File: src/rtl/uart_baud_ctrl_if.sv
// ============================================================================
//  Module   : uart_baud_ctrl_if
//  Brief    : Bit-period configuration handshake and status pulses.
//  Revision : 1.0 - initial release
// ============================================================================
`default_nettype none

interface uart_baud_ctrl_if;
    logic        cfg_valid;
    logic [15:0] cfg_bit_cycles;
    logic        cfg_ready;
    logic        cfg_done;
    logic        cfg_err;
    logic        cfg_forced;

    modport master (
        output cfg_valid,
        output cfg_bit_cycles,
        input  cfg_ready,
        input  cfg_done,
        input  cfg_err,
        input  cfg_forced
    );

    modport slave (
        input  cfg_valid,
        input  cfg_bit_cycles,
        output cfg_ready,
        output cfg_done,
        output cfg_err,
        output cfg_forced
    );
endinterface

`default_nettype wire

File: src/rtl/uart_baud_ctrl.sv
// ============================================================================
//  Module   : uart_baud_ctrl
//  Brief    : Safely retunes UART tx/rx baud dividers; optional autobaud
//             measurement enabled by macro UART_BAUD_AUTOBAUD_EN.
//  Revision : 1.0 - initial release
// ============================================================================
`default_nettype none

module uart_baud_ctrl #(
    parameter int unsigned DEFAULT_BIT_CYCLES = 434,
    parameter int unsigned DRAIN_TIMEOUT      = 1000000
) (
    input  wire               clk_50mhz,
    input  wire               rst,
    uart_baud_ctrl_if.slave   cfg,
    input  wire               tx_busy,
    input  wire               rx_busy,
    input  wire               autobaud_req,
    input  wire               rxd,
    output logic              tx_hold,
    output logic              baud_rst,
    output logic [15:0]       tx_divider,
    output logic [15:0]       rx_divider
);

    localparam logic [15:0] c_def_bits = 16'(DEFAULT_BIT_CYCLES);
    localparam logic [15:0] c_def_tx   = c_def_bits - 16'd1;
    localparam logic [15:0] c_def_rx   = (c_def_bits >> 4) - 16'd1;
    localparam logic [31:0] c_timeout  = 32'(DRAIN_TIMEOUT);
    localparam logic [15:0] c_min_bits = 16'd16;

    typedef enum logic [2:0] {
        IDLE    = 3'd0,
        AB_WAIT = 3'd1,
        AB_MEAS = 3'd2,
        DRAIN   = 3'd3,
        APPLY   = 3'd4,
        SETTLE  = 3'd5
    } state_t;

    state_t      r_state;
    state_t      w_next;
    logic [15:0] r_pending;
    logic [31:0] r_timer;
    logic        r_forced;
    logic [15:0] r_tx_divider;
    logic [15:0] r_rx_divider;
    logic        r_baud_rst;
    logic        r_done;
    logic        r_err;
    logic        r_forced_pulse;

    logic        w_req_fire;
    logic        w_req_short;
    logic [15:0] w_req_bits;
    logic        w_timeout;

`ifdef UART_BAUD_AUTOBAUD_EN
    logic        r_rxd_prev;
    logic [15:0] r_ab_cnt;

    // Count starts at 1 because the cycle that reveals the falling edge is
    // already the first low cycle of the start bit.
    always_ff @(posedge clk_50mhz or posedge rst) begin
        if (rst) begin
            r_rxd_prev <= 1'b1;
            r_ab_cnt   <= 16'd0;
        end else begin
            r_rxd_prev <= rxd;
            if (r_state == AB_WAIT) begin
                r_ab_cnt <= 16'd1;
            end else if (r_state == AB_MEAS && !rxd && r_ab_cnt != 16'hFFFF) begin
                r_ab_cnt <= r_ab_cnt + 16'd1;
            end
        end
    end
`else
    logic w_unused_ab;
    assign w_unused_ab = autobaud_req ^ rxd;
`endif

    always_comb begin
        w_next     = r_state;
        w_req_fire = 1'b0;
        w_req_bits = cfg.cfg_bit_cycles;
        w_timeout  = 1'b0;
        case (r_state)
            IDLE: begin
                if (cfg.cfg_valid) begin
                    w_req_fire = 1'b1;
                end
`ifdef UART_BAUD_AUTOBAUD_EN
                else if (autobaud_req) begin
                    w_next = AB_WAIT;
                end
`endif
            end
`ifdef UART_BAUD_AUTOBAUD_EN
            AB_WAIT: begin
                if (r_rxd_prev && !rxd) begin
                    w_next = AB_MEAS;
                end
            end
            AB_MEAS: begin
                if (rxd) begin
                    w_req_fire = 1'b1;
                    w_req_bits = r_ab_cnt;
                end
            end
`endif
            DRAIN: begin
                if (!tx_busy && !rx_busy) begin
                    w_next = APPLY;
                end else if (r_timer <= 32'd1) begin
                    // Counter hits zero on this edge: give up waiting.
                    w_next    = APPLY;
                    w_timeout = 1'b1;
                end
            end
            APPLY:   w_next = SETTLE;
            SETTLE:  w_next = IDLE;
            default: w_next = IDLE;
        endcase
        w_req_short = (w_req_bits < c_min_bits);
        if (w_req_fire) begin
            w_next = w_req_short ? IDLE : DRAIN;
        end
    end

    always_ff @(posedge clk_50mhz or posedge rst) begin
        if (rst) begin
            r_state        <= IDLE;
            r_pending      <= 16'd0;
            r_timer        <= 32'd0;
            r_forced       <= 1'b0;
            r_tx_divider   <= c_def_tx;
            r_rx_divider   <= c_def_rx;
            r_baud_rst     <= 1'b1;
            r_done         <= 1'b0;
            r_err          <= 1'b0;
            r_forced_pulse <= 1'b0;
        end else begin
            r_state <= w_next;

            if (w_req_fire && !w_req_short) begin
                r_pending <= w_req_bits;
                r_timer   <= c_timeout;
            end else if (r_state == DRAIN && r_timer != 32'd0) begin
                r_timer <= r_timer - 32'd1;
            end

            if (w_timeout) begin
                r_forced <= 1'b1;
            end else if (r_state == SETTLE) begin
                r_forced <= 1'b0;
            end

            // Dividers only ever change on the edge entering APPLY.
            if (r_state == DRAIN && w_next == APPLY) begin
                r_tx_divider <= r_pending - 16'd1;
                r_rx_divider <= (r_pending >> 4) - 16'd1;
            end

            r_baud_rst     <= (w_next == APPLY);
            r_done         <= (w_next == SETTLE);
            r_forced_pulse <= (w_next == SETTLE) && r_forced;
            r_err          <= w_req_fire && w_req_short;
        end
    end

    assign cfg.cfg_ready  = (r_state == IDLE);
    assign cfg.cfg_done   = r_done;
    assign cfg.cfg_err    = r_err;
    assign cfg.cfg_forced = r_forced_pulse;
    assign tx_hold        = (r_state == DRAIN) || (r_state == APPLY) || (r_state == SETTLE);
    assign baud_rst       = r_baud_rst;
    assign tx_divider     = r_tx_divider;
    assign rx_divider     = r_rx_divider;

endmodule

`default_nettype wire
File: src/flat_wrapper.sv
// flat-port wrapper written by rule: the top's interface ports become plain ports
module uart_baud_ctrl_flat 
#(
    parameter int unsigned DEFAULT_BIT_CYCLES = 434,
    parameter int unsigned DRAIN_TIMEOUT      = 1000000
)
  (clk_50mhz, rst, tx_busy, rx_busy, autobaud_req, rxd, tx_hold, baud_rst, tx_divider, rx_divider, cfg_cfg_valid, cfg_cfg_bit_cycles, cfg_cfg_ready, cfg_cfg_done, cfg_cfg_err, cfg_cfg_forced);
  uart_baud_ctrl_if cfg_i ();
  input  wire clk_50mhz;
  input  wire rst;
  input  wire tx_busy;
  input  wire rx_busy;
  input  wire autobaud_req;
  input  wire rxd;
  output logic tx_hold;
  output logic baud_rst;
  output logic [15:0] tx_divider;
  output logic [15:0] rx_divider;
  input wire logic [$bits(cfg_i.cfg_valid)-1:0] cfg_cfg_valid;
  input wire logic [$bits(cfg_i.cfg_bit_cycles)-1:0] cfg_cfg_bit_cycles;
  output wire logic [$bits(cfg_i.cfg_ready)-1:0] cfg_cfg_ready;
  output wire logic [$bits(cfg_i.cfg_done)-1:0] cfg_cfg_done;
  output wire logic [$bits(cfg_i.cfg_err)-1:0] cfg_cfg_err;
  output wire logic [$bits(cfg_i.cfg_forced)-1:0] cfg_cfg_forced;
  assign cfg_i.cfg_valid = cfg_cfg_valid;
  assign cfg_i.cfg_bit_cycles = cfg_cfg_bit_cycles;
  assign cfg_cfg_ready = cfg_i.cfg_ready;
  assign cfg_cfg_done = cfg_i.cfg_done;
  assign cfg_cfg_err = cfg_i.cfg_err;
  assign cfg_cfg_forced = cfg_i.cfg_forced;
  uart_baud_ctrl #(.DEFAULT_BIT_CYCLES(DEFAULT_BIT_CYCLES), .DRAIN_TIMEOUT(DRAIN_TIMEOUT)) u_core (.clk_50mhz(clk_50mhz), .rst(rst), .cfg(cfg_i), .tx_busy(tx_busy), .rx_busy(rx_busy), .autobaud_req(autobaud_req), .rxd(rxd), .tx_hold(tx_hold), .baud_rst(baud_rst), .tx_divider(tx_divider), .rx_divider(rx_divider));
endmodule
File: config.mk
export PLATFORM = asap7
export DESIGN_NAME = uart_baud_ctrl_flat
export DESIGN_NICKNAME = d
export VERILOG_FILES = /design/src/rtl/uart_baud_ctrl_if.sv /design/src/rtl/uart_baud_ctrl.sv /design/src/flat_wrapper.sv
export SDC_FILE = /design/constraint.sdc
export NUM_CORES = 1
export LEC_CHECK = 0
export BUFFER_PORTS_ARGS = -buffer_cell BUFx4_ASAP7_75t_R
export CAP_MARGIN = 25
export CELL_PAD_IN_SITES_DETAIL_PLACEMENT = 0
export CELL_PAD_IN_SITES_GLOBAL_PLACEMENT = 1
export CORE_MARGIN = 2
export CORE_UTILIZATION = 48
export CORNER = BC
export DETAILED_ROUTE_END_ITERATION = 12
export PLACE_DENSITY = 0.8
export SLEW_MARGIN = 20
export SYNTH_ARGS = -nofsm -noshare
export SYNTH_HDL_FRONTEND = slang
export SYNTH_SLANG_ARGS = --single-unit
File: constraint.sdc
# times in ps, capacitances in fF
create_clock -name clk_50mhz -period 340 [get_ports clk_50mhz]
set_clock_uncertainty 10 [all_clocks]
set_input_delay 17 -clock clk_50mhz [delete_from_list [all_inputs] [get_ports clk_50mhz]]
set_output_delay 17 -clock clk_50mhz [all_outputs]
set_load 10 [all_outputs]
File: asap7_excerpts/config.mk
# Excerpt of asap7/config.mk
# A value set with ?= is a default, which the design's own settings replace.
export DONT_USE_CELLS          = *x1p*_ASAP7* *xp*_ASAP7*
export DONT_USE_CELLS          += SDF* ICG*
export IO_PLACER_H             ?= M4
export IO_PLACER_V             ?= M5
export MIN_ROUTING_LAYER       ?= M2
export MIN_CLK_ROUTING_LAYER   ?= M4
export MAX_ROUTING_LAYER       ?= M7
File: asap7_excerpts/tech.lef
# Excerpt of asap7/lef/asap7_tech_1x_201209.lef
LAYER M1
  TYPE ROUTING ;
  DIRECTION VERTICAL ;
  PITCH 0.036 ;
  WIDTH 0.018 ;
END M1
LAYER M2
  TYPE ROUTING ;
  DIRECTION HORIZONTAL ;
  WIDTH 0.018 ;
  PITCH 0.045 0.036 ;
END M2
LAYER M3
  TYPE ROUTING ;
  DIRECTION VERTICAL ;
  PITCH 0.036 ;
  WIDTH 0.018 ;
END M3
LAYER M4
  TYPE ROUTING ;
  DIRECTION HORIZONTAL ;
  PITCH 0.048 ;
  WIDTH 0.024 ;
END M4
LAYER M5
  TYPE ROUTING ;
  DIRECTION VERTICAL ;
  PITCH 0.048 ;
  WIDTH 0.024 ;
END M5
LAYER M6
  TYPE ROUTING ;
  DIRECTION HORIZONTAL ;
  PITCH 0.064 ;
  WIDTH 0.032 ;
END M6
LAYER M7
  TYPE ROUTING ;
  DIRECTION VERTICAL ;
  PITCH 0.064 ;
  WIDTH 0.032 ;
  TYPE ROUTING ;
  DIRECTION VERTICAL ;
END M7
# Excerpt of asap7/lef/asap7sc7p5t_28_R_1x_220121a.lef
SITE asap7sc7p5t
  CLASS CORE ;
  SIZE 0.054 BY 0.270 ;
END asap7sc7p5t
File: asap7_excerpts/setRC.tcl
# Excerpt of asap7/setRC.tcl
# Resistance in kohm and capacitance in fF, per um of wire. Final timing uses extracted values instead.
set_layer_rc -layer M2 -resistance 4.62311E-02 -capacitance 1.84542E-01
set_layer_rc -layer M3 -resistance 3.63251E-02 -capacitance 1.53955E-01
set_layer_rc -layer M4 -resistance 2.03083E-02 -capacitance 1.89434E-01
set_layer_rc -layer M5 -resistance 1.93005E-02 -capacitance 1.71593E-01
set_layer_rc -layer M6 -resistance 1.18619E-02 -capacitance 1.76146E-01
set_layer_rc -layer M7 -resistance 1.25311E-02 -capacitance 1.47030E-01
set_wire_rc -signal -resistance 3.23151E-02 -capacitance 1.73323E-01
set_wire_rc -clock -resistance 5.13971E-02 -capacitance 1.44549E-01
File: asap7_excerpts/cells.lib
/* An excerpt, not the whole library; the values are those that the flow read. Cells: for some kinds
   of gate, the type with the most instances after synthesis (run 1). It also covers part of the
   worst setup path after synthesis (run 1). Some of that path's arcs have their delay table, in
   full. All files have the units and conditions of the first. Everything else is left out. */
/* asap7/lib/NLDM/asap7sc7p5t_AO_RVT_FF_nldm_211120.lib.gz */
library (asap7sc7p5t_AO_RVT_FF_nldm_211120) {
  delay_model : table_lookup;
  capacitive_load_unit (1,ff);
  leakage_power_unit : "1pW";
  time_unit : "1ps";
  voltage_unit : "1V";
  input_threshold_pct_fall : 50;
  input_threshold_pct_rise : 50;
  nom_temperature : 0;
  nom_voltage : 0.77;
  output_threshold_pct_fall : 50;
  output_threshold_pct_rise : 50;
  slew_lower_threshold_pct_fall : 10;
  slew_lower_threshold_pct_rise : 10;
  slew_upper_threshold_pct_fall : 90;
  slew_upper_threshold_pct_rise : 90;
  operating_conditions (PVT_0P77V_0C) {
    process : 1;
    temperature : 0;
    voltage : 0.77;
  }
  cell (AO21x1_ASAP7_75t_R) {
    area : 0.08748;
    leakage_power () {
      value : 82.0151;
    }
    pin (Y) {
      direction : output;
      function : "(A1 * A2) + (B)";
    }
    pin (A1) {
      direction : input;
      capacitance : 0.620008;
    }
    pin (A2) {
      direction : input;
      capacitance : 0.634173;
    }
    pin (B) {
      direction : input;
      capacitance : 0.634463;
    }
  }
}
/* asap7/lib/NLDM/asap7sc7p5t_INVBUF_RVT_FF_nldm_220122.lib.gz */
library (asap7sc7p5t_INVBUF_RVT_FF_nldm_211120) {
  lu_table_template (delay_template_7x7_x1) {
    variable_1 : input_net_transition;
    variable_2 : total_output_net_capacitance;
  }
  cell (BUFx3_ASAP7_75t_R) {
    area : 0.08748;
    pin (Y) {
      direction : output;
      function : "A";
      timing () {
        related_pin : "A";
        timing_sense : positive_unate;
        timing_type : combinational;
        cell_rise (delay_template_7x7_x1) {
          index_1 ("5, 10, 20, 40, 80, 160, 320");
          index_2 ("1.44, 2.88, 5.76, 11.52, 23.04, 46.08, 92.16");
          values ( \
            "11.5991, 13.2707, 16.1685, 21.4832, 31.7658, 52.1587, 92.8633", \
            "13.1278, 14.7776, 17.6644, 22.9715, 33.2555, 53.6453, 94.3518", \
            "15.8255, 17.495, 20.3944, 25.6585, 35.9459, 56.3511, 97.0527", \
            "19.397, 21.1285, 24.0605, 29.4169, 39.6587, 60.0748, 100.767", \
            "24.01, 25.8579, 28.8689, 34.2457, 44.549, 64.9698, 105.804", \
            "29.7434, 31.8028, 35.0564, 40.4207, 50.6544, 71.1613, 111.883", \
            "36.184, 38.5544, 42.1955, 48.0169, 58.3653, 78.6883, 119.356" \
          );
        }
      }
    }
    pin (A) {
      direction : input;
      capacitance : 0.693513;
    }
  }
  cell (INVx1_ASAP7_75t_R) {
    area : 0.04374;
    leakage_power () {
      value : 32.6162;
    }
    pin (Y) {
      direction : output;
      function : "!A";
    }
    pin (A) {
      direction : input;
      capacitance : 0.683716;
    }
  }
}
/* asap7/lib/NLDM/asap7sc7p5t_SIMPLE_RVT_FF_nldm_211120.lib.gz */
library (asap7sc7p5t_SIMPLE_RVT_FF_nldm_250407) {
  lu_table_template (delay_template_7x7) {
    variable_1 : input_net_transition;
    variable_2 : total_output_net_capacitance;
  }
  cell (AND3x1_ASAP7_75t_R) {
    area : 0.08748;
    cell_leakage_power : 64.4823;
    leakage_power () {
      value : 64.4823;
    }
    pin (Y) {
      direction : output;
      function : "(A * B * C)";
    }
    pin (A) {
      direction : input;
      capacitance : 0.653322;
    }
    pin (B) {
      direction : input;
      capacitance : 0.612447;
    }
    pin (C) {
      direction : input;
      capacitance : 0.645417;
    }
  }
  cell (AND5x2_ASAP7_75t_R) {
    area : 0.2916;
    pin (Y) {
      direction : output;
      function : "(A * B * C * D * E)";
      timing () {
        related_pin : "A";
        timing_sense : positive_unate;
        timing_type : combinational;
        cell_rise (delay_template_7x7) {
          index_1 ("5, 10, 20, 40, 80, 160, 320");
          index_2 ("5.76, 11.52, 23.04, 46.08, 92.16, 184.32, 368.64");
          values ( \
            "29.0458, 38.1173, 54.2842, 85.0222, 145.834, 267.294, 510.147", \
            "30.2261, 39.3147, 55.47, 86.2086, 147.019, 268.502, 511.306", \
            "32.7199, 41.7832, 57.9742, 88.7098, 149.524, 271.005, 513.822", \
            "36.6275, 45.8264, 62.0563, 92.8348, 153.659, 275.142, 518.02", \
            "41.5817, 50.7573, 67.3416, 98.3746, 159.261, 280.666, 523.521", \
            "48.779, 57.8008, 74.1066, 105.326, 166.711, 288.158, 531.078", \
            "58.2703, 67.4005, 83.6924, 114.673, 175.896, 298.075, 540.975" \
          );
        }
      }
    }
    pin (A) {
      direction : input;
      capacitance : 1.08663;
    }
    pin (B) {
      direction : input;
      capacitance : 1.0386;
    }
    pin (C) {
      direction : input;
      capacitance : 1.07039;
    }
    pin (D) {
      direction : input;
      capacitance : 1.03709;
    }
    pin (E) {
      direction : input;
      capacitance : 1.02537;
    }
  }
}
/* asap7/lib/NLDM/asap7sc7p5t_SEQ_RVT_FF_nldm_220123.lib */
library (asap7sc7p5t_SEQ_RVT_FF_nldm_220123) {
  lu_table_template (delay_template_7x7) {
    variable_1 : input_net_transition;
    variable_2 : total_output_net_capacitance;
  }
  cell (DFFASRHQNx1_ASAP7_75t_R) {
    area : 0.37908;
    leakage_power () {
      value : 190.671;
    }
    pin (QN) {
      direction : output;
      function : "IQN";
      timing () {
        related_pin : "CLK";
        timing_sense : non_unate;
        timing_type : rising_edge;
        cell_rise (delay_template_7x7) {
          index_1 ("5, 10, 20, 40, 80, 160, 320");
          index_2 ("0.72, 1.44, 2.88, 5.76, 11.52, 23.04, 46.08");
          values ( \
            "36.9439, 40.4758, 46.3054, 55.9834, 72.4464, 103.23, 163.707", \
            "38.459, 42.001, 47.8334, 57.5094, 74.0094, 104.727, 165.441", \
            "41.1668, 44.7092, 50.5411, 60.2201, 76.7139, 107.432, 168.159", \
            "45.1073, 48.6359, 54.4694, 64.1477, 80.6348, 111.372, 172.001", \
            "50.24, 53.786, 59.6159, 69.2883, 85.7843, 116.456, 177.253", \
            "56.9003, 60.432, 66.263, 75.9417, 92.3965, 123.158, 183.723", \
            "64.9872, 68.507, 74.3301, 83.9773, 100.474, 131.281, 191.669" \
          );
        }
      }
    }
    pin (CLK) {
      direction : input;
      capacitance : 0.503152;
    }
    pin (D) {
      direction : input;
      capacitance : 0.623429;
    }
    pin (RESETN) {
      direction : input;
      capacitance : 0.802909;
    }
    pin (SETN) {
      direction : input;
      capacitance : 1.16446;
    }
    ff (IQN,IQNN) {
      clear : "!SETN";
      clocked_on : "CLK";
      next_state : "!D";
      preset : "!RESETN";
    }
  }
}
* Word level (Yosys, flattened, before mapping) *
Cells that the tools add are included.
Widths: inputs -> output; s select.

cells by class
  add/sub/neg operators = 3
  magnitude comparators = 2
  equality and inequality tests = 5
  multiplexer cells = 14
  reduce and logical (&&, ||, !) cells = 15

operators with widths
  operator               number
  $mux 32                2
  $le 32x1->1 const B    1
  $reduce_bool 32->1     1
  $sub 32x1->32 const B  1
  $lt 16x5->1 const B    1
  $sub 16x1->16 const B  1
  $sub 12x1->13 const B  1
  $eq 3x3->1 const B     4
  $mux 3                 3
  $pmux 3 s3             1
  $mux 1                 7
  $logic_and 1x1->1      6
  $reduce_bool 2->1      2
  $eq 3x2->1 const B     1
  $logic_not 1->1        3
  $logic_not 3->1        1
  $logic_or 1x1->1       2
  $mux 2                 1

word-level totals
  bits in registers = 88
  input bits = 23

* Logic depth before layout (Yosys ltp) *
Gate-level depths: netlist (run 1).

  depth after elaboration = 7
  mapped depth = 7
  mapped depth without buffers = 5

* Worst setup path after synthesis (run 1) *
Ideal clock, no wire load.

  path kind = flip-flop to flip-flop
  start = reg u_core.r_timer[8]
  end = reg u_core.r_rx_divider[14] (netlist: u_core.rx_divider[14])
  library setup time = 14.7 ps
  arrival time = 198.3 ps
  data required time = 315.3 ps
  setup slack = 117.0 ps
  cell stages (with the launch flop) = 7
  buffers on the path = 1
  period minus slack after synthesis = 223.0 ps
  path through = DFFASRHQNx1 AND5x2 AND5x1 AO32x2 BUFx3 AND4x1 AO21x2

between the ends
  longest elaborated chain between the ends = 7

ends and longest elaborated chain
  what                    RTL line               source
  start, declared         uart_baud_ctrl.sv:44   logic [31:0] r_timer;
  start signal, assigned  uart_baud_ctrl.sv:147  r_timer <= c_timeout;
  start signal, assigned  uart_baud_ctrl.sv:149  r_timer <= r_timer - 32'd1;
  $le 32x1->1             uart_baud_ctrl.sv:114  end else if (r_timer <= 32'd1) begin
  $mux 3                  uart_baud_ctrl.sv:114
  $mux 3                  uart_baud_ctrl.sv:112  if (!tx_busy && !rx_busy) begin
  $pmux 3 s3              uart_baud_ctrl.sv:87   case (r_state)
  $mux 3                  uart_baud_ctrl.sv:125  if (w_req_fire) begin
  $eq 3x3->1              uart_baud_ctrl.sv:159  if (r_state == DRAIN && w_next == APPLY) begin
  $logic_and 1x1->1       uart_baud_ctrl.sv:159
  end signal, assigned    uart_baud_ctrl.sv:137  r_rx_divider <= c_def_rx;
  end signal, assigned    uart_baud_ctrl.sv:161  r_rx_divider <= (r_pending >> 4) - 16'd1;
  end, declared           uart_baud_ctrl.sv:47   logic [15:0] r_rx_divider;

Every way passes these cells.
A chain may end at the register's enable or synchronous reset.

* Final worst setup path (run 1) *
  start = reg u_core.r_timer[25]
  end = reg u_core.r_tx_divider[11] (netlist: u_core.tx_divider[11])

between the ends
  longest elaborated chain between the ends = 7

ends and longest elaborated chain
  what                  RTL line               source
  $le 32x1->1           uart_baud_ctrl.sv:114
  $mux 3                uart_baud_ctrl.sv:114
  $mux 3                uart_baud_ctrl.sv:112
  $pmux 3 s3            uart_baud_ctrl.sv:87
  $mux 3                uart_baud_ctrl.sv:125
  $eq 3x3->1            uart_baud_ctrl.sv:159
  $logic_and 1x1->1     uart_baud_ctrl.sv:159
  end signal, assigned  uart_baud_ctrl.sv:136  r_tx_divider <= c_def_tx;
  end signal, assigned  uart_baud_ctrl.sv:160  r_tx_divider <= r_pending - 16'd1;
  end, declared         uart_baud_ctrl.sv:46   logic [15:0] r_tx_divider;

Every way passes these cells.

* The excerpt's cells in the synthesized netlist (run 1) *
cells by type
  cell type                      number  area (um^2)
  DFFASRHQNx1                    85      32.222
  INVx1                          66      2.887
  AND3x1                         49      4.287
  AO21x1                         40      3.499
  BUFx3                          11      0.962
  AND5x2                         3       0.875
  types not in the excerpt (28)  227     24.699
  total                          481     69.430

* Cell delays on the worst setup path before layout (run 1) *
Ideal clock, no wire load.

launch
  path kind = flip-flop to flip-flop
  clock arrival at the launching flip-flop = 0.0 ps

arcs
  cell type    pins       edges         input transition (ps)  output load (fF)  cell delay (ps)  arrival at the output (ps)
  DFFASRHQNx1  CLK -> QN  rise -> rise  0.0                    4.68              50.8             50.8
  AND5x2       A -> Y     rise -> rise  37.7                   3.86              33.1             84.0
  AND5x1       E -> Y     rise -> rise  19.6                   1.79              33.9             117.9
  AO32x2       A3 -> Y    rise -> rise  18.7                   3.16              26.3             144.2
  BUFx3        A -> Y     rise -> rise  16.3                   5.96              19.6             163.8
  AND4x1       C -> Y     rise -> rise  15.2                   0.63              22.4             186.1
  AO21x2       B -> Y     rise -> rise  10.2                   0.62              12.2             198.3

at the end point
  arrival time = 198.3 ps
  data required time = 315.3 ps
  setup slack = 117.0 ps

==> run summary, run 1 <==
Clock network
• BUFx4 — root buffer cell
• done — CTS tree
• 85 — clk sinks
• 43 — CTS Hold Buffers Added
• 0 — buffers inserted during post-CTS setup optimization
• 0 — post-cts resize count
• 9 — number of buffers created by CTS
• 3 — H-tree depth
• 2 — buffers from clock root to sink, at most
• 20 ps — clock slew at reported path FFs
• 49 ps — Clock Latency Late Sink

STA
• false — RSZ-0062 raised after global routing
• 0 ps — accumulated negative setup slack
• 0 — Setup-failing EPs final
• 179 ps — transition at the pin with the smallest max-transition slack
• 0.827 — ratio of final minimum period to clock period
• 3560 MHz — maximum clock frequency
• 0 — fin. max-slew vios
• 0.440 — worst relative slew slack
• 281 ps — Final min period
• 0 — final number of hold-violating endpoints

Power
• 20,800 mW/mm2 — power per standard cell area
• 8580 uV — IR Drop Worst-Case VDD
• 0.749 mW — sw power
• 0.346 — portion of total power attributed to sequential cells
• 1.76 mW — total power of the final layout
• 1.01 mW — Power Internal
• 0.134 — clock network power share
• 43.4 nW — Leak Pwr
• 0.426 — switching part of the total power
• 0.520 — combinational cell fraction of total power

Final layout
• 21.9% — Synth-to-Final Area Change
• 679 — Post-layout nets
• 0.611 — post-route core utilization
• 0 — number of inserted diodes
• 84.7 um2 — final cell area excluding filler cells
• 0.345 — share of post-route cells with drive strength above 1

Critical path
• 59 ps — worst reg2reg setup slack
• u_core.tx_divider[11] — R2R Path End
• 306 ps — endpoint arrival time on the critical path
• flip-flop to flip-flop — crit path kind
• flip-flop — Worst Setup End Kind
• u_core.tx_divider[11] — capturing instance or port of the critical path
• u_core.r_timer[25] — startpoint of the most critical setup path
• flip-flop — crit start category
• u_core.r_timer[25] — launching point of the worst reg2reg path
• 30 — CP Max Fanout
• 365 ps — required arrival time at the worst endpoint
• 5 — cell depth of the worst flop-to-flop path

Die
• 43 — Row Count
• 16.0 um — floorplan die width
• 257 um2 — area enclosed by the die boundary
• 61 — # IOs
• 0.501 — initial core utilization
• 139 um2 — Core Footprint
• 16.0 um — die extent in y

Placed design
• 58 — number of I/O port buffers
• 963 um — total half-perimeter wirelength after legalization and detailed placement
• 79.5 um2 — cell area after placement
• 0.529 — placer congestion estimate

Detailed routing
• 1350 um — total length of routed wires
• 1.81 um — Wirelength per Cell
• 4,817 — via count
• 4 — first drt pass iteration count
• 102 — Initial DRC Count
• 6.46 — via/cell ratio
• 0 — antenna viol nets, final
• 0 — # DRC

Worst hold path
• 4 — Min-Delay Path Depth
• primary input to flip-flop — Min-Delay Path Class
• cfg_cfg_bit_cycles[8] — origin of the worst min-delay path

Logic synthesis
• 0.144 um2 — average cell area after synthesis
• 0.464 — register area share after synthesis
• 34 — distinct cell type count of the synthesized netlist
• 481 — synthesized instance count
• 85 — number of flip-flops and latches in the synthesized netlist
• 69.4 um2 — Post-Syn Area
• 1 — warning count from the yosys run

Run status
• completed — status

Job
• 0 — maximum capacitance violations

Global routing
• 2210 um — first-pass GRT wire length
• 0 — GRT overflow
• 51 — pin count of the biggest net entering global routing
• 0.0648 — All-Layer GR Usage
• 4,570 — via count of the first global-routing pass

power groups by stage:
stage               Combinational [mW]  Clock, mW  Sequential (mW)
floorplan                        0.767          0            0.578
finish                           0.915      0.235            0.608
CTS                              0.920      0.240            0.609
global route                     0.952      0.252            0.618
detailed placement               0.887          0            0.619
global placement                 0.882          0            0.618
stage by stage:
stage / cells / hold slack (ps) / setup slack [ps]
6_report: 746 / 2.38 / 58.9
5_1_grt: 746 / 0.143 / 52.5
3_5_place_dp: 683 / 28.9 / 65.3
4_1_cts: 741 / 0.368 / 61.4
3_3_place_gp: 683 / 28.9 / 63.7
2_1_floorplan: 565 / 11.9 / 80.9
kinds of logic (layout without fill, tap and decap cells):
logic type | Yosys count | in the layout | share of synthesized area
flops | 85 | 85 | 0.464
compound gates | 104 | 104 | 0.156
simple gates | 164 | 164 | 0.231
other cells | 1 | 85 | 0.000630
buf+inv | 97 | 192 | 0.0785
xor+xnor | 30 | 30 | 0.0693
worst max-delay path, cell delays in order (launching register included):
cell and delay [ps]:
DFFASRHQNx1 55, AND5x2 29, AND5x2 31, AO32x2 33
NAND2x1 64, AO21x2 33
placed cells by master, fill, tap and decap left out, types with 2 or more instances in the layout:
cell and count:
AND3x1 49, AND2x2 18, TIEHIx1 85, BUFx3 3
OAI21x1 6, OR4x2 2, INVx1 65, AO21x2 13
NAND2x1 32, XNOR2x2 30, INVx3 2, OR3x1 7
BUFx4 67, OA21x2 22, BUFx2 49, OR2x2 2
NOR2x1 10, DFFASRHQNx1 85, AOI211x1 2, AND5x2 3
BUFx6f 2, OR4x1 9, OA211x2 8, AND5x1 5
AO21x1 40, AOI21x1 7, NAND3x1 6, AND4x1 19
registers in the layout (all words and copies together) (netlist names):
name,flops
u_core.cfg.cfg_forced,1
u_core.r_pending,16
u_core.cfg.cfg_err,1
u_core.r_state,3
u_core.cfg.cfg_done,1
u_core.baud_rst,1
u_core.tx_divider,16
u_core.r_forced,1
u_core.r_timer,32
u_core.rx_divider,13
routing by layer:
metal  up-vias  GRT usage  wire length [um]
M5           0     0.0252                56
M6           0          0                 0
M7           -          0                 0
M2        2692      0.144               534
M3         193      0.132               680
M4          45     0.0131                78
M1        1887          -                 -
worst min-delay path by stage:
stage / to
finish: u_core.r_pending[8]
detailed placement: u_core.r_pending[2]
CTS: u_core.r_pending[14]
floorplan: u_core.r_pending[4]
global route: u_core.r_pending[7]
global placement: u_core.r_pending[2]
cell type report:
| class | instances | area, um2 |
|---|---|---|
| clock buffers | 12 | 1.40 |
| clock inverters | 3 | 0.233 |
| fillers | 815 | 53.9 |
| inverters | 66 | 2.90 |
| multi-input cells | 298 | 31.7 |
| flip-flops and latches | 85 | 32.2 |
| well taps | 86 | 2.51 |
| tie cells | 85 | 3.72 |
| repair buffers | 111 | 9.97 |
cells in the mapped netlist:
cell	number	share of area
NOR2x1	10	0.013
AOI221x1	1	0.0029
AND4x1	19	0.028
AO21x1	40	0.050
OA211x2	8	0.013
AND3x1	49	0.062
BUFx6f	2	0.0042
AO32x2	1	0.0019
NAND2x1	32	0.040
OR3x1	7	0.0088
AOI211x1	2	0.0050
INVx1	66	0.042
OR4x1	9	0.013
OA31x2	1	0.0031
OA21x2	22	0.032
OR2x2	2	0.0025
OR5x1	1	0.0017
AND2x2	18	0.023
OAI22x1	1	0.0021
BUFx3	11	0.014
AOI21x1	7	0.012
AO21x2	13	0.019
AO221x1	1	0.0021
DFFASRHQNx1	85	0.46
AO32x1	1	0.0017
XNOR2x2	30	0.069
AND5x1	5	0.0084
NAND3x1	6	0.014
OAI21x1	6	0.010
AND5x2	3	0.013
AND4x2	1	0.0017
OR4x2	2	0.0034
TIEHIx1	1	0.00063
BUFx2	18	0.019
Note: power is estimated with default switching activity, not from simulation.
==> inputs of run 2 (changes only) <==
==> constraint.sdc (replaced) <==
# times in ps, capacitances in fF
create_clock -name clk_50mhz -period 290 [get_ports clk_50mhz]
set_clock_uncertainty 10 [all_clocks]
set_input_delay 14.5 -clock clk_50mhz [delete_from_list [all_inputs] [get_ports clk_50mhz]]
set_output_delay 14.5 -clock clk_50mhz [all_outputs]
set_load 10 [all_outputs]
==> run 2 against run 1 <==
First-iteration DRC count rose by 7.8%; utilization increased by 0.95 points; sequential share of layout area down 0.58 points; non-clock buffer count is 12 higher; setup slack got worse by 30 ps.
==> run summary, run 2 (same netlist as run 1, synthesis figures left out) <==
Power
• 0.331 — portion of total power attributed to sequential cells, -0.015
• 0.417 — switching part of the total power, -0.00883
• 10,900 uV — IR Drop Worst-Case VDD, +27%
• 0.887 mW — sw power, +18%
• 24,700 mW/mm2 — power per standard cell area, +19%
• 44.8 nW — Leak Pwr, +3.2%
• 0.525 — combinational cell fraction of total power, +0.005
• 1.24 mW — Power Internal, +23%
• 2.13 mW — total power of the final layout, +21%
• 0.144 — clock network power share, +0.010

Final layout
• u_core.r_timer — Biggest register
• 0.621 — post-route core utilization, +0.00947
• 0 — number of inserted diodes, unchanged
• 744 — number of fill cells, -8.7%
• 23.8% — Synth-to-Final Area Change
• 32.2 um2 — FF/Latch Area, unchanged
• 691 — Post-layout nets, +1.8%
• 31.7 um2 — total area of multi-input combinational cells, unchanged
• 85 x DFFASRHQNx1, 85 x TIEHIx1, 67 x BUFx4 — leading cell types in the layout, fill and taps excluded
• 0.358 — share of post-route cells with drive strength above 1, +0.0126
• 32 — flip-flop count of the largest register after layout, unchanged

Detailed routing
• 0 — # DRC, unchanged
• 110 — Initial DRC Count, +7.8%
• 4,977 — via count, +3.3%
• 1380 um — total length of routed wires, +2.5%
• 3 — first drt pass iteration count, -1
• 0 — antenna viol nets, final, unchanged
• 6.56 — via/cell ratio, +1.6%
• 1.82 um — Wirelength per Cell, +0.76%

Critical path
• compound AO/OA/AOI/OAI gates — Top delay family on crit path
• 316 ps — required arrival time at the worst endpoint, -49 ps
• flip-flop — crit start category
• u_core.r_timer[9] — startpoint of the most critical setup path
• 54 ps — max incr delay on CP, -10 ps
• u_core.r_timer[9] — launching point of the worst reg2reg path
• 287 ps — endpoint arrival time on the critical path, -19 ps
• 30 — CP Max Fanout, unchanged
• flip-flop — Worst Setup End Kind
• DFFASRHQNx1 — Critical Path Slowest Stage Cell
• flip-flop to flip-flop — crit path kind
• 1 — Buffers & Inverters on Critical Path, +1
• AND5x2, AND5x1, AO32x2, NAND2x1, BUFx3, AO21x2 — list of cells traversed by the critical path

Clock network
• 2 — buffers from clock root to sink, at most, unchanged
• 9 — number of buffers created by CTS, unchanged
• 48 ps — Clock Latency Late Sink, about the same
• BUFx4 — root buffer cell
• done — CTS tree
• 19 ps — clock slew at reported path FFs, about the same
• 3 — H-tree depth, unchanged
• 85 — clk sinks, unchanged

Die
• 257 um2 — area enclosed by the die boundary, unchanged
• 16.0 um — die extent in y, unchanged
• 61 — # IOs, unchanged
• 16.0 um — floorplan die width, unchanged
• 0.501 — initial core utilization, unchanged
• 43 — Row Count, unchanged
• 139 um2 — Core Footprint, unchanged

STA
• 261 ps — Final min period, -20.0 ps
• 0.900 — ratio of final minimum period to clock period, +0.0736
• 103 ps — transition at the pin with the smallest max-transition slack, -76.5 ps
• 0 — final number of hold-violating endpoints, unchanged
• 0 — Setup-failing EPs final, unchanged
• 0 — fin. max-slew vios, unchanged
• 0 ps — accumulated negative setup slack, unchanged
• 3830 MHz — maximum clock frequency, +7.7%
• 0.679 — worst relative slew slack, +0.239
• 28.9 ps — Setup WS post-layout, -30.0 ps
• false — RSZ-0062 raised after global routing

Global routing
• 2250 um — first-pass GRT wire length, +1.6%
• 0 — GRT overflow, unchanged
• 4,602 — via count of the first global-routing pass, +0.70%
• 0.0658 — All-Layer GR Usage, +0.00106
• 33 — pin count of the biggest net entering global routing, -35%

Placed design
• 58 — number of I/O port buffers, unchanged
• 35.7 ps — Worst Setup Slack post-DPL, -29.6 ps
• 0.536 — placer congestion estimate, +1.3%
• 1020 um — total half-perimeter wirelength after legalization and detailed placement, +5.5%

Run status
• completed — status

Job
• 0 — maximum capacitance violations, unchanged

Worst hold path
• primary input to async pin — Min-Delay Path Class

[run 2: through the flow]
stage	hold WS [ps]	instances	cell area, um2
after floorplan	9.38	565	73.1
after global placement	26.4	690	80.2
final	0.624	759	86.0
after detailed placement	26.6	690	80.2
after global routing	0.781	759	86.0
after CTS	0.0566	758	85.9
[run 2: power groups by stage]
stage                     clock, mW  combinational (mW)  sequential [mW]
after CTS                     0.311                1.12            0.705
after detailed placement          0                1.06            0.716
after global placement            0                1.05            0.714
after global routing          0.323                1.16            0.714
after floorplan                   0               0.899            0.678
final                         0.306                1.12            0.705
[run 2: worst paths after layout]
kind	endpoint	slack (ps)	cells after the start
worst max-delay path	u_core.tx_divider[11]	29	6
worst min-delay path	u_core.r_pending[6]	0.6	4
worst max register to register	u_core.tx_divider[11]	29	6
worst min register to register	u_core.r_timer[31]	29	1
max in group asynchronous	u_core.tx_divider[7]	192	5
min in group clk_50mhz	u_core.r_forced	2	5
[run 2: worst min-delay path, stage by stage]
cell and delay [ps]:
BUFx2 10, BUFx4 17, BUFx2 13, INVx2 32
[run 2: layout make-up]
type	count	share of cell area
tie cells	85	0.0432
flip-flops and latches	85	0.375
multi-input cells	298	0.369
inverters	66	0.0337
clock buffers	14	0.0205
repair buffers	123	0.128
well taps	86	0.0292
clock inverters	2	0.00170
[run 2: layer usage]
| layer | vias up | routed length [um] | track usage | part of all wire |
|---|---|---|---|---|
| M1 | 1912 | - | - | - |
| M2 | 2799 | 535 | 0.146 | 0.39 |
| M3 | 221 | 719 | 0.137 | 0.52 |
| M4 | 45 | 82 | 0.0133 | 0.059 |
| M5 | 0 | 45 | 0.0226 | 0.033 |
| M6 | 0 | 0 | 0 | 0 |
| M7 | - | 0 | 0 | 0 |
[run 2: repair_timing]
item,4_1_cts,5_1_grt
hold buffers,52,1
setup buffers,0,0
gates resized for setup,0,0
endpoints found under the hold margin,45,1
==> inputs of run 3 (changes only) <==
--- a/config.mk
+++ b/config.mk
@@ -10,10 +10,10 @@
 export CELL_PAD_IN_SITES_DETAIL_PLACEMENT = 0
 export CELL_PAD_IN_SITES_GLOBAL_PLACEMENT = 1
 export CORE_MARGIN = 2
-export CORE_UTILIZATION = 48
+export CORE_UTILIZATION = 30
 export CORNER = BC
 export DETAILED_ROUTE_END_ITERATION = 12
-export PLACE_DENSITY = 0.8
+export PLACE_DENSITY = 0.55
 export SLEW_MARGIN = 20
 export SYNTH_ARGS = -nofsm -noshare
 export SYNTH_HDL_FRONTEND = slang
==> run 3 against run 2 <==
Wire length rose by 9.1%; critical path depth is the same; highest routed layer unchanged; global-route usage down 1.6 points.
==> run summary, run 3 (same netlist as run 1, synthesis figures left out) <==
Power
• 0.324 — portion of total power attributed to sequential cells, -0.007
• 2.13 mW — total power of the final layout, +0.20%
• 0.426 — switching part of the total power, +0.00952
• 7060 uV — IR Drop Worst-Case VDD, -35%
• 0.539 — combinational cell fraction of total power, +0.014
• 45.0 nW — Leak Pwr, +0.36%
• 0.909 mW — sw power, +2.5%
• 24,500 mW/mm2 — power per standard cell area, -0.89%
• 0.137 — clock network power share, -0.007
• 1.22 mW — Power Internal, -1.4%

Critical path
• flip-flop — crit start category
• u_core.r_state[1] — launching point of the worst reg2reg path
• 316 ps — required arrival time at the worst endpoint, about the same
• flip-flop to flip-flop — crit path kind
• 36 ps — worst reg2reg setup slack, +7 ps
• flip-flop — Worst Setup End Kind
• u_core.r_pending[13] — R2R Path End
• 17 — CP Max Fanout, -43%
• 280 ps — endpoint arrival time on the critical path, -6 ps
• 6 — cell depth of the worst flop-to-flop path, unchanged

Final layout
• u_core.r_timer — Biggest register
• 32 — flip-flop count of the largest register after layout, unchanged
• 1,207 — number of fill cells, +62%
• 85 x DFFASRHQNx1, 85 x TIEHIx1, 67 x BUFx4 — leading cell types in the layout, fill and taps excluded
• 32.2 um2 — FF/Latch Area, unchanged
• 0.363 — share of post-route cells with drive strength above 1, +0.00473
• 31.7 um2 — total area of multi-input combinational cells, unchanged
• 0 — number of inserted diodes, unchanged
• 86.9 um2 — final cell area excluding filler cells, +1.1%
• 696 — Post-layout nets, +0.72%
• 25.2% — Synth-to-Final Area Change

Die
• 19.2 um — die extent in y, +20%
• 0.309 — initial core utilization, -0.192
• 369 um2 — area enclosed by the die boundary, +44%
• 19.2 um — floorplan die width, +20%
• 55 — Row Count, +28%
• 61 — # IOs, unchanged
• 225 um2 — Core Footprint, +62%

Placed design
• 1080 um — total half-perimeter wirelength after legalization and detailed placement, +6.8%
• 58 — number of I/O port buffers, unchanged
• 0.523 — placer congestion estimate, -2.3%
• 81.1 um2 — cell area after placement, +1.1%

Global routing
• 4,717 — via count of the first global-routing pass, +2.5%
• 0 — GRT overflow, unchanged
• 0.0501 — All-Layer GR Usage, -0.0158
• 2400 um — first-pass GRT wire length, +6.8%
• 39 — pin count of the biggest net entering global routing, +18%

Detailed routing
• 0 — # DRC, unchanged
• 2 — first drt pass iteration count, -1
• 4,890 — via count, -1.7%
• 1510 um — total length of routed wires, +9.1%
• 6.21 — via/cell ratio, -5.4%
• 0 — antenna viol nets, final, unchanged
• 1.91 um — Wirelength per Cell, +5.1%
• 71 — Initial DRC Count, -35%

Clock network
• 3 — H-tree depth, unchanged
• BUFx4 — root buffer cell
• 0 — buffers inserted during post-CTS setup optimization, unchanged
• 0 — post-cts resize count, unchanged
• done — CTS tree
• 56 — CTS Hold Buffers Added, +7.7%
• 50 ps — Clock Latency Late Sink, +2 ps
• 2 — buffers from clock root to sink, at most, unchanged
• 85 — clk sinks, unchanged
• 9 — number of buffers created by CTS, unchanged
• 21 ps — clock slew at reported path FFs, +3 ps

Job
• 0 — maximum capacitance violations, unchanged

STA
• 143 ps — transition at the pin with the smallest max-transition slack, +40.1 ps
• 0 — final number of hold-violating endpoints, unchanged
• 0 ps — accumulated negative setup slack, unchanged
• 0.554 — worst relative slew slack, -0.125
• 0 — Setup-failing EPs final, unchanged
• 254 ps — Final min period, -6.87 ps
• 3930 MHz — maximum clock frequency, +2.7%
• false — RSZ-0062 raised after global routing
• 0.877 — ratio of final minimum period to clock period, -0.0237
• 0 — fin. max-slew vios, unchanged

Worst hold path
• cfg_cfg_valid — origin of the worst min-delay path
• primary input to flip-flop — Min-Delay Path Class
• u_core.cfg.cfg_err — end of the worst hold path
• 4 — Min-Delay Path Depth

Run status
• completed — status

## run 3: changes by cell type in the layout (fill, tap and decap cells not counted)
cell    before  now
INVx3        2    1
BUFx12       3    1
BUFx2       55   57
BUFx8        0    1
INVx4        0    1
BUFx3        9   11
INVx5        0    2
## run 3: area by class of cell
type / count / area share
tie: 85 / 0.0428
clock buffer: 12 / 0.0161
timing repair buffer: 128 / 0.131
clock inverter: 4 / 0.00419
inverter: 66 / 0.0334
multi-input combinational: 298 / 0.365
tap: 110 / 0.0369
sequential: 85 / 0.371
## run 3: critical path, stage by stage (launching register included)
cell and delay [ps]:
DFFASRHQNx1 65, AND4x1 38, NAND2x1 41, BUFx3 40, NAND2x1 13, OA21x2 17, BUFx2 13
## run 3: how the worst max path moves through the flow
stage | from | to | slack [ps]
floorplan | rst | u_core.baud_rst | 33
global placement | u_core.r_timer[18] | u_core.rx_divider[14] | 40
detailed placement | u_core.r_timer[18] | u_core.rx_divider[14] | 38
CTS | u_core.r_state[1] | u_core.r_pending[10] | 35
global route | u_core.r_state[1] | u_core.r_pending[10] | 25
finish | u_core.r_state[1] | u_core.r_pending[13] | 36
## run 3: metal layers
layer / share of wire / routed length, um / vias to the layer above / global-route usage
M4: 0.041 / 62 / 45 / 0.0131
M7: 0 / 0 / - / 0
M5: 0.030 / 46 / 0 / 0.0137
M2: 0.41 / 621 / 2776 / 0.111
M1: - / - / 1922 / -
M3: 0.52 / 778 / 147 / 0.105
M6: 0 / 0 / 0 / 0
## run 3: power groups by stage
stage,registers [mW],clock network [mW],logic (mW)
2_1_floorplan,0.678,0,0.899
3_3_place_gp,0.703,0,1.09
3_5_place_dp,0.703,0,1.09
4_1_cts,0.691,0.301,1.16
5_1_grt,0.700,0.312,1.20
6_report,0.690,0.292,1.15
## run 3: stage by stage
step                instances  setup WS (ps)  hold WS [ps]  utilization
global placement          716           40.1          26.5        0.361
CTS                       788           35.0          4.41        0.387
floorplan                 565           33.4          9.38            -
finish                    788           35.8          5.02        0.387
global route              788           25.1          4.25        0.387
detailed placement        716           38.5          26.6        0.361
